===== config.mk =====
export PLATFORM = asap7
export DESIGN_NAME = forward_operand_datapath
export DESIGN_NICKNAME = d
export VERILOG_FILES = /design/src/rtl/forward_operand_datapath.sv
export SDC_FILE = /design/constraint.sdc
export NUM_CORES = 1
export LEC_CHECK = 0
export ABC_AREA = 1
export BUFFER_PORTS_ARGS = -buffer_cell BUFx2_ASAP7_75t_R
export CAP_MARGIN = 20
export CELL_PAD_IN_SITES_DETAIL_PLACEMENT = 1
export CELL_PAD_IN_SITES_GLOBAL_PLACEMENT = 1
export CORE_ASPECT_RATIO = 2
export CORE_UTILIZATION = 35
export CORNER = TC
export CTS_CLUSTER_SIZE = 8
export DETAILED_ROUTE_END_ITERATION = 10
export PLACE_DENSITY = 0.77
export SYNTH_ARGS = -nofsm -noshare
export SYNTH_HDL_FRONTEND = slang
export SYNTH_SLANG_ARGS = --single-unit
export TNS_END_PERCENT = 5

===== constraint.sdc =====
# times in ps, capacitances in fF
create_clock -name clk -period 440 [get_ports clk]
set_input_delay 66 -clock clk [delete_from_list [all_inputs] [get_ports clk]]
set_output_delay 66 -clock clk [all_outputs]
set_load 5 [all_outputs]

===== src/rtl/forward_operand_datapath.sv =====
// ---------------------------------------------------------------------------
// forward_operand_datapath
//
// Operand-forwarding datapath between the register-read (RR) stage and the
// EX stage of a short in-order pipeline. Each EX operand is taken from the
// youngest producer whose forward select is low (EX > MA > WB), falling back
// to the register file. The block also carries the ALU result down through
// the MA and WB stages so that it can be forwarded from them.
//
// Ports
//   clk                       pipeline clock
//   rst_n                     asynchronous active-low reset
//   ex_sel1/ma_sel1/wb_sel1   operand-A forward selects, active-low
//   ex_sel2/ma_sel2/wb_sel2   operand-B forward selects, active-low
//   clk_ctrl                  1 = RR stage advances, 0 = load-use stall
//   rr_valid                  RR-stage instruction is real
//   rf_a, rf_b     [15:0]     register-file read data
//   alu_res        [15:0]     combinational ALU result of the EX stage
//   ma_load                   MA-stage instruction is a load
//   mem_rdata      [15:0]     data-memory read data of the MA stage
//   op_a, op_b     [15:0]     registered EX operands
//   ex_valid/ma_valid/wb_valid stage-occupancy flags
//   wb_data        [15:0]     write-back value
//   stall_cnt      [7:0]      saturating stall-cycle count
//   fwd_cnt        [7:0]      saturating count of cycles with a forward taken
//
// All outputs are driven straight from registers.
// ---------------------------------------------------------------------------
module forward_operand_datapath (
    input  logic        clk,
    input  logic        rst_n,
    input  logic        ex_sel1,
    input  logic        ma_sel1,
    input  logic        wb_sel1,
    input  logic        ex_sel2,
    input  logic        ma_sel2,
    input  logic        wb_sel2,
    input  logic        clk_ctrl,
    input  logic        rr_valid,
    input  logic [15:0] rf_a,
    input  logic [15:0] rf_b,
    input  logic [15:0] alu_res,
    input  logic        ma_load,
    input  logic [15:0] mem_rdata,
    output logic [15:0] op_a,
    output logic [15:0] op_b,
    output logic        ex_valid,
    output logic        ma_valid,
    output logic        wb_valid,
    output logic [15:0] wb_data,
    output logic [7:0]  stall_cnt,
    output logic [7:0]  fwd_cnt
);

    logic [15:0] op_a_q, op_a_d;
    logic [15:0] op_b_q, op_b_d;
    logic [15:0] ma_res_q;
    logic [15:0] wb_res_q;
    logic        ex_valid_q, ex_valid_d;
    logic        ma_valid_q;
    logic        wb_valid_q;
    logic [7:0]  stall_cnt_q, stall_cnt_d;
    logic [7:0]  fwd_cnt_q, fwd_cnt_d;

    logic [15:0] ma_src;
    logic [15:0] fwd_a;
    logic [15:0] fwd_b;
    logic        any_sel;

    // A load in MA forwards the memory data, otherwise the carried ALU result.
    assign ma_src = ma_load ? mem_rdata : ma_res_q;

    // Priority muxes: the youngest producer wins when several selects are low.
    always_comb begin
        fwd_a = rf_a;
        if (!ex_sel1)      fwd_a = alu_res;
        else if (!ma_sel1) fwd_a = ma_src;
        else if (!wb_sel1) fwd_a = wb_res_q;

        fwd_b = rf_b;
        if (!ex_sel2)      fwd_b = alu_res;
        else if (!ma_sel2) fwd_b = ma_src;
        else if (!wb_sel2) fwd_b = wb_res_q;
    end

    assign any_sel = !(ex_sel1 && ma_sel1 && wb_sel1 && ex_sel2 && ma_sel2 && wb_sel2);

    always_comb begin
        op_a_d      = op_a_q;
        op_b_d      = op_b_q;
        ex_valid_d  = 1'b0;
        stall_cnt_d = stall_cnt_q;
        fwd_cnt_d   = fwd_cnt_q;
        if (clk_ctrl) begin
            op_a_d     = fwd_a;
            op_b_d     = fwd_b;
            ex_valid_d = rr_valid;
            if (rr_valid && any_sel && (fwd_cnt_q != 8'hFF)) begin
                fwd_cnt_d = fwd_cnt_q + 8'd1;
            end
        end else begin
            // Stall: operands hold and a bubble is pushed into EX.
            if (stall_cnt_q != 8'hFF) begin
                stall_cnt_d = stall_cnt_q + 8'd1;
            end
        end
    end

    always_ff @(posedge clk or negedge rst_n) begin
        if (!rst_n) begin
            op_a_q      <= 16'h0000;
            op_b_q      <= 16'h0000;
            ma_res_q    <= 16'h0000;
            wb_res_q    <= 16'h0000;
            ex_valid_q  <= 1'b0;
            ma_valid_q  <= 1'b0;
            wb_valid_q  <= 1'b0;
            stall_cnt_q <= 8'h00;
            fwd_cnt_q   <= 8'h00;
        end else begin
            op_a_q      <= op_a_d;
            op_b_q      <= op_b_d;
            ex_valid_q  <= ex_valid_d;
            stall_cnt_q <= stall_cnt_d;
            fwd_cnt_q   <= fwd_cnt_d;
            // Downstream stages advance every cycle regardless of a stall.
            ma_res_q    <= alu_res;
            ma_valid_q  <= ex_valid_q;
            wb_res_q    <= ma_src;
            wb_valid_q  <= ma_valid_q;
        end
    end

    assign op_a      = op_a_q;
    assign op_b      = op_b_q;
    assign ex_valid  = ex_valid_q;
    assign ma_valid  = ma_valid_q;
    assign wb_valid  = wb_valid_q;
    assign wb_data   = wb_res_q;
    assign stall_cnt = stall_cnt_q;
    assign fwd_cnt   = fwd_cnt_q;

endmodule


Yosys cells after proc, flatten, opt, wreduce, memory -nomap -nowiden. Cells that the tools add are included.

Input bits: 75. Output and inout bits: 67. Bits in registers: 83. Logic and storage cells: 32.

Equal/unequal tests: 2. Add/sub/neg operators: 2. Bitwise gates (word level): 1. Mux-type cells: 8. Reductions and logical operators: 10.

Operators by type and width (count): 2-to-1 mux 16 bit (7); adder 8 x 1 -> 8 bit, second input constant (2); inequality test 8 bit, second input constant (2); logical AND 1 bit (7); AND reduction 2 bit (2); logical NOT 1 bit (1); 2-to-1 mux 1 bit (1); NOT 1 bit (1).

Depth between registers and ports, before layout. Gate-level depths: netlist (run 1).

Depth in word-level cells: 9. Mapped depth: 7.

Worst setup path after synthesis (run 1). No wires, ideal clock.

Kind: reg2reg. Start: register fwd_cnt_q[0] (netlist: fwd_cnt[0]). End: register fwd_cnt_q[0] (netlist: fwd_cnt[0]). Library setup time: 28.5 ps. Required time: 411.5 ps. Stages on the path, launching flop included: 5. Buffers on the path: 0. Arrival: 198.3 ps. Path slack: 213.2 ps. Cells stage by stage: DFFASRHQNx1 -> NOR2x2 -> NAND2x2 -> OAI21x1 -> XOR2x1.

Word-level cells in the longest chain between the ends: 3. Elaborated cells between the ends (all ways): 4.

RTL lines: from (decl) (line 63) `logic [7:0] fwd_cnt_q, fwd_cnt_d;`; from (signal assigned) (line 125) `fwd_cnt_q <= fwd_cnt_d;`; parallel branches: the longest is 3 deep, another holds adder 8 x 1 -> 8 bit.

Several ways; the timed one is not identified. A chain may end at the register's enable or synchronous reset.

Final worst setup path (run 1).
Start: register fwd_cnt_q[5] (netlist: fwd_cnt[5]). End: output port fwd_cnt[5].

RTL lines: to (decl) (line 52) `output logic [7:0] fwd_cnt`.

No word-level cell between the ends.

==> impl_metrics.ini, run 1 <==
[synth]
synthCells = 579
ys_seq_area_share_pct = 42.1
synth.avg_cell_area_um2 = 0.129
synth_warnings = 1
syn_area_um2 = 74.7
postSynthRegisterBits = 83
netlist-cell-type-count = 25

[setup_path]
worst-path-buf-inv = 2
crit_type = flop to primary output
cp.arrival_ps = 219
cp.depth = 2
crit_end = fwd_cnt[5]
start_kind = flop
max_stage_delay_ps = 78
worstPathRequired_ps = 374
r2r_start = fwd_cnt[0]
r2r_cells = 4
crit_path_start = fwd_cnt[5]
cp_top_family = flip-flops
cp_cell_sequence = INVx1 -> BUFx2
critical-path-slowest-cell = DFFASRHQNx1
path_max_fanout = 4
ff2ff_setup_slack_ps = 202
endpoint_kind = primary output
r2r-end = fwd_cnt[0]

[sta]
holdWs_ps = 16.1
rsz0062_at_grt = false
period_minus_slack_ps = 285
max_slew_margin_pct = 31.2
hold_viol = 0
clock_skew_ps = 4.19
period_share_pct = 64.7
setup_ws_ps = 155
tightest_slew_ps = 220
maxSlewViolCount = 0
final-setup-viol-count = 0
max_freq_mhz = 3510
setup_tns_ps = 0

[detailed_routing]
first_pass_iters = 4
drt_iter0_markers = 49
drt_wl_total_um = 1880
antenna_left = 0
drc_errors = 0
wire_per_inst_um = 1.96
wl_m3_um = 909
wl_m4_um = 177
vias = 5582
vias_per_cell = 5.81
drt-m2-wl_um = 725

[cts]
cts_resized = 0
post-cts-setup-buffers = 0
cts_buffers = 9
cts_tree = done
htreeDepth = 3
clk_latency_ps = 66
cts_buffer_depth = 2
clock-root-buffer = BUFx4
cts.sinks = 83
path_clk_slew_ps = 26
hold_buffers = 16

[placed_design]
preCtsSetupSlack_ps = 134
place_hpwl_um = 1390
globalplace.congestion = 0.520
placed_area_um2 = 90.4
port_buffers = 141

[die]
dieArea_um2 = 279
coreArea_um2 = 211
initial_utilization_pct = 35.5
num_rows = 76
io_pins = 142
die_x_um = 12.3
die_h_um = 22.7

[finish]
nets = 878
diodes = 0
fin_area_um2 = 93.6
final_layout_size_suffix_gt1_share_pct = 31.1
area_delta_synth_final_pct = 25.2

[power]
power.density_nw_per_um2 = 7360
p_total_uw = 688
leakage_uw = 0.0575
vdd_drop_max_v = 0.00192

[grt]
grt_max_degree = 68
first_global_vias = 5454
gr-usage-all-layers_pct = 8.40
grt_first_pass_wirelength_um = 2930
grt_overflow_total = 0

[status]
status = complete, no violations

[run]
cap_viol_max_count = 0

[min_path]
hold_class = input pin to flop
worst min-delay path by stage:
stage	slack, ps	from	depth (start not counted)	to
after CTS	12	alu_res[5]	2	ma_res_q[5]
after global routing	9	alu_res[14]	2	ma_res_q[14]
after detailed placement	50	ma_valid	1	wb_valid
after floorplan	45	rst_n	0	ex_valid
final	16	alu_res[14]	2	ma_res_q[14]
after global placement	49	ma_valid	1	wb_valid
metrics by stage:
stage	utilization, %	instances
final	44.4	960
after global routing	44.4	960
after CTS	44.4	960
after detailed placement	43.0	928
after global placement	43.0	928
after floorplan	-	661
layer usage:
metal	share of wire (%)	GRT usage, %
M2	39	19.1
M3	48	16.6
M4	9.4	2.86
M5	3.5	2.70
M6	0	0
M7	0	0
state kept, by name, summed over array words and instances (netlist names):
| register | flops |
|---|---|
| ma_res_q | 16 |
| op_a | 16 |
| op_b | 16 |
| wb_data | 16 |
| fwd_cnt | 8 |
| stall_cnt | 8 |
| ex_valid | 1 |
| ma_valid | 1 |
| wb_valid | 1 |
report_power, final:
part / total [uW] / internal, uW / switching, uW
logic: 280 / 104 / 175
registers: 251 / 225 / 26.7
clock network: 157 / 78.7 / 78.3
total: 688 / 408 / 280
cells in the final DEF, fill, tap and decap left out, types with 2 or more instances in the layout:
| master | count |
|---|---|
| BUFx3 | 6 |
| XOR2x2 | 9 |
| AOI21x1 | 67 |
| TIEHIx1 | 83 |
| BUFx4 | 9 |
| DFFASRHQNx1 | 83 |
| AO21x1 | 32 |
| OA21x2 | 49 |
| OAI21x1 | 51 |
| NAND2x2 | 4 |
| NOR2x2 | 3 |
| OR3x1 | 4 |
| INVx1 | 132 |
| INVx3 | 2 |
| INVx2 | 6 |
| BUFx2 | 157 |
| BUFx10 | 4 |
| NOR2x1 | 76 |
| NAND2x1 | 24 |
synthesized netlist by cell type, drive strengths merged:
| cell type | n | area share (%) |
|---|---|---|
| INV | 138 | 8.2 |
| AO21 | 32 | 3.7 |
| NOR2 | 79 | 9.5 |
| NOR3 | 1 | 0.21 |
| AND3 | 1 | 0.12 |
| OAI21 | 51 | 8.0 |
| DFFASRHQN | 83 | 42 |
| OR3 | 4 | 0.47 |
| OA21 | 49 | 6.7 |
| XOR2 | 10 | 2.2 |
| XNOR2 | 1 | 0.21 |
| AOI21 | 67 | 10 |
| BUF | 31 | 4.1 |
| NAND2 | 28 | 3.6 |
| TIEHI | 1 | 0.059 |
| NAND3 | 1 | 0.21 |
| AND2 | 1 | 0.12 |
| OR4 | 1 | 0.14 |
worst reg2reg max path: stages, from the launching register on:
cell and delay [ps]:
DFFASRHQNx1 85, NOR2x2 31, NAND2x2 19, OAI21x1 50
XOR2x1 36
kinds of logic after synthesis:
kind of cell    count (synthesis)  share of synthesized area [%]
xor+xnor                       11                           2.38
flops                          83                           42.1
other cells                     1                         0.0585
simple gates                  116                           14.3
buf+inv                       169                           12.3
compound gates                199                           28.9
area by class of cell:
class	instances	area (um2)
tap	152	4.43
tie	83	3.63
clock buffer	14	1.81
clock inverter	2	0.146
inverter	138	6.12
fill	1468	117
timing repair buffer	162	11.9
sequential	83	31.5
multi-input combinational	326	34.1
No activity file was read; power rests on OpenSTA's default activity.
==> run 2, diff against run 1 <==
clock period = 290 ps   (was 440 ps; I/O delays follow)
==> impl_metrics.ini, run 2 (synthesis results as in run 1) <==
[grt]
gr-usage-all-layers_pct = 8.61
grt_max_degree = 47
grt_overflow_total = 0
grt_first_pass_wirelength_um = 2980
first_global_vias = 5618

[detailed_routing]
vias = 5740
vias_per_cell = 5.82
drt-m2-wl_um = 746
wl_m3_um = 953
drt_wl_total_um = 1930
drc_errors = 0
drt_iter0_markers = 59
wire_per_inst_um = 1.96
wl_m4_um = 182
antenna_left = 0
first_pass_iters = 4

[cts]
clock-root-buffer = BUFx4
clk_latency_ps = 66
path_clk_slew_ps = 25
post-cts-setup-buffers = 0
cts_buffer_depth = 2
cts_buffers = 9
htreeDepth = 3
cts.sinks = 83
cts_tree = done

[sta]
maxSlewViolCount = 0
max_freq_mhz = 3800
setup_tns_ps = 0
clock_skew_ps = 3.90
hold_viol = 0
rsz0062_at_grt = false
tightest_slew_ps = 128
period_share_pct = 90.7
max_slew_margin_pct = 59.9
final-setup-viol-count = 0
period_minus_slack_ps = 263

[finish]
nets = 906
layout_commonest_cell = BUFx2
final_cells = 987
area_delta_synth_final_pct = 27.9
diodes = 0
final_layout_size_suffix_gt1_share_pct = 33.3
final_cell_mix = BUFx2 (177), INVx1 (132), DFFASRHQNx1 (83), TIEHIx1 (83), NOR2x1 (76)
post-route-util_pct = 45.4
fin_area_um2 = 95.6

[placed_design]
placed_area_um2 = 91.3
dp.cells = 935
globalplace.congestion = 0.526
port_buffers = 141
place_hpwl_um = 1430

[power]
leakage_uw = 0.0596
vdd_drop_max_v = 0.00259
power.density_nw_per_um2 = 10700

[setup_path]
r2r_start = fwd_cnt[0]
r2r_cells = 4
path_max_fanout = 4
ff2ff_setup_slack_ps = 55
worstPathRequired_ps = 247
start_kind = flop
endpoint_kind = primary output
r2r-end = fwd_cnt[0]
cp.arrival_ps = 219
crit_type = flop to primary output

[status]
status = complete, no violations

[min_path]
hp-start = alu_res[12]
holdPathEnd = ma_res_q[12]
hold_class = input pin to flop
whs_path_depth = 3

[die]
num_rows = 76
coreArea_um2 = 211
io_pins = 142
initial_utilization_pct = 35.5
die_x_um = 12.3
dieArea_um2 = 279
die_h_um = 22.7

[run]
cap_viol_max_count = 0
run 2: repair_timing:
action                                 4_1_cts  5_1_grt
endpoints found under the hold margin       46        1
setup endpoints to repair                    0        0
resized for setup                            0        0
hold buffers                                36        1
run 2: through the flow:
stage	total power (uW)	hold slack [ps]	setup slack, ps
after global routing	1060	3.03	14.6
after global placement	812	49.5	54.3
after floorplan	714	22.3	63.2
after CTS	1030	2.74	24.2
final	1020	10.1	27.0
after detailed placement	817	49.6	50.5
run 2: worst max-delay path, stage by stage, from the launching register on:
cell and delay [ps]:
DFFASRHQNx1 79, INVx1 37, BUFx2 37
run 2: cell type report:
type	count	area, um2
multi-input combinational	326	34.1
inverter	138	6.12
tap	152	4.43
fill	1484	115
sequential	83	31.5
clock inverter	4	0.306
tie	83	3.63
clock buffer	11	1.27
timing repair buffer	190	14.3
run 2: per-layer routing:
layer	vias to the layer above	part of all wire, %	global-route usage, %
M5	0	2.6	2.15
M7	-	0	0
M4	49	9.4	3.13
M2	3202	39	19.2
M3	293	49	17.7
M1	2196	-	-
M6	0	0	0
run 2: how the worst max path moves through the flow:
stage	startpoint	to	slack, ps
floorplan	fwd_cnt[0]	fwd_cnt[0]	63
global placement	fwd_cnt[0]	fwd_cnt[0]	54
detailed placement	fwd_cnt[0]	fwd_cnt[0]	50
CTS	fwd_cnt[5]	fwd_cnt[5]	24
global route	fwd_cnt[5]	fwd_cnt[5]	15
finish	fwd_cnt[5]	fwd_cnt[5]	27
run 2: power by group:
| group | internal, uW | switching [uW] | total, uW |
|---|---|---|---|
| clock network | 84.8 | 121 | 206 |
| logic | 164 | 269 | 433 |
| registers | 341 | 39.8 | 381 |
| total | 590 | 430 | 1020 |
==> run 3, diff against run 2 <==
clock period = 260 ps   (was 290 ps; I/O delays follow)
==> impl_metrics.ini, run 3 (synthesis results as in run 1) <==
[power]
p_comb_share_pct = 41.9
p_total_uw = 1170
swShare_pct = 41.1
power.density_nw_per_um2 = 12100
switching_power_uw = 480
intPower_uw = 687
p_seq_share_pct = 36.2
vdd_drop_max_v = 0.00272
leakage_uw = 0.0606
clock_power_share_pct = 21.9

[sta]
setup_tns_ps = 0
tightest_slew_ps = 101
max_freq_mhz = 4040
period_minus_slack_ps = 248
rsz0062_at_grt = false
period_share_pct = 95.2
hold_viol = 0
clock_skew_ps = 4.05
max_slew_margin_pct = 68.4
maxSlewViolCount = 0
final-setup-viol-count = 0

[detailed_routing]
drt_iter0_markers = 65
vias_per_cell = 5.79
antenna_left = 0
vias = 5739
drc_errors = 0
wire_per_inst_um = 1.92
drt_wl_total_um = 1910
first_pass_iters = 2

[grt]
grt_overflow_total = 0
grt_max_degree = 42
grt_first_pass_wirelength_um = 3010
first_global_vias = 5699
gr-usage-all-layers_pct = 8.56

[finish]
fill_cells = 1497
layout_commonest_cell = BUFx2
final_layout_size_suffix_gt1_share_pct = 33.8
area_delta_synth_final_pct = 28.7
nets = 910
final_cell_mix = BUFx2 (177), INVx1 (131), DFFASRHQNx1 (83), TIEHIx1 (83), NOR2x1 (76)
diodes = 0

[status]
status = complete, no violations

[setup_path]
start_kind = flop
worstPathRequired_ps = 221
crit_type = flop to primary output
cp.arrival_ps = 209
path_max_fanout = 4
endpoint_kind = primary output

[die]
io_pins = 142
coreArea_um2 = 211
die_x_um = 12.3
num_rows = 76
die_h_um = 22.7
initial_utilization_pct = 35.5
dieArea_um2 = 279

[cts]
clk_latency_ps = 66
htreeDepth = 3
path_clk_slew_ps = 26
clock-root-buffer = BUFx4
cts_buffer_depth = 2
cts_tree = done
cts_buffers = 9
cts.sinks = 83

[placed_design]
port_buffers = 141
place_hpwl_um = 1430
globalplace.congestion = 0.528

[min_path]
hold_class = input pin to flop

[run]
cap_viol_max_count = 0
==> run 3: critical path: stages, from the launching register on <==
cell and delay [ps]:
DFFASRHQNx1 81, INVx2 27, BUFx2 34
==> run 3: cell type report <==
class | count | area [um2] | area share [%]
tie cells | 83 | 3.63 | 3.77
inverters | 138 | 6.14 | 6.38
well taps | 152 | 4.43 | 4.61
repair buffers | 194 | 14.6 | 15.2
clock buffers | 13 | 1.65 | 1.71
multi-input cells | 326 | 34.1 | 35.4
flip-flops and latches | 83 | 31.5 | 32.7
clock inverters | 3 | 0.219 | 0.227
==> run 3: layer usage <==
| metal | vias to the layer above | wire (um) | track usage (%) |
|---|---|---|---|
| M7 | - | 0 | 0 |
| M3 | 306 | 931 | 17.3 |
| M6 | 0 | 0 | 0 |
| M5 | 0 | 55 | 2.37 |
| M4 | 54 | 186 | 3.05 |
| M2 | 3174 | 735 | 19.1 |
| M1 | 2205 | - | - |
==> run 3: worst paths after layout <==
path / start / cells after the start / end / slack, ps
worst max-delay path: fwd_cnt[5] / 2 / fwd_cnt[5] / 12
worst min-delay path: clk_ctrl / 3 / ex_valid / 5
worst max register to register: stall_cnt[1] / 5 / stall_cnt[0] / 26
worst min register to register: ex_valid / 1 / ma_valid / 48
max in group asynchronous: rst_n / 4 / wb_valid / 198
min in group asynchronous: rst_n / 4 / wb_data[7] / 16
==> run 3: power by group through the flow <==
stage          combinational (uW)  clock, uW  sequential (uW)
2_1_floorplan                 367          0              429
3_3_place_gp                  479          0              431
3_5_place_dp                  482          0              433
4_1_cts                       493        260              423
5_1_grt                       514        273              427
6_report                      489        256              423
==> run 3: per-stage QoR <==
stage	std cells	util (%)	area, um2	hold slack, ps	worst slack (ps)
global placement	937	43.4	91.5	45.7	34.2
floorplan	661	-	78.3	17.8	33.2
finish	992	45.7	96.2	5.31	12.5
detailed placement	937	43.4	91.5	45.9	28.1
global route	992	45.7	96.2	0.0503	0.387
CTS	988	45.5	95.9	1.08	5.94
==> run 3: timing repair <==
item | 4_1_cts | 5_1_grt
gates resized for setup | 1 | 0
endpoints found under the setup margin | 1 | 1
endpoints found under the hold margin | 37 | 4
setup buffers | 0 | 2
hold buffers | 35 | 2
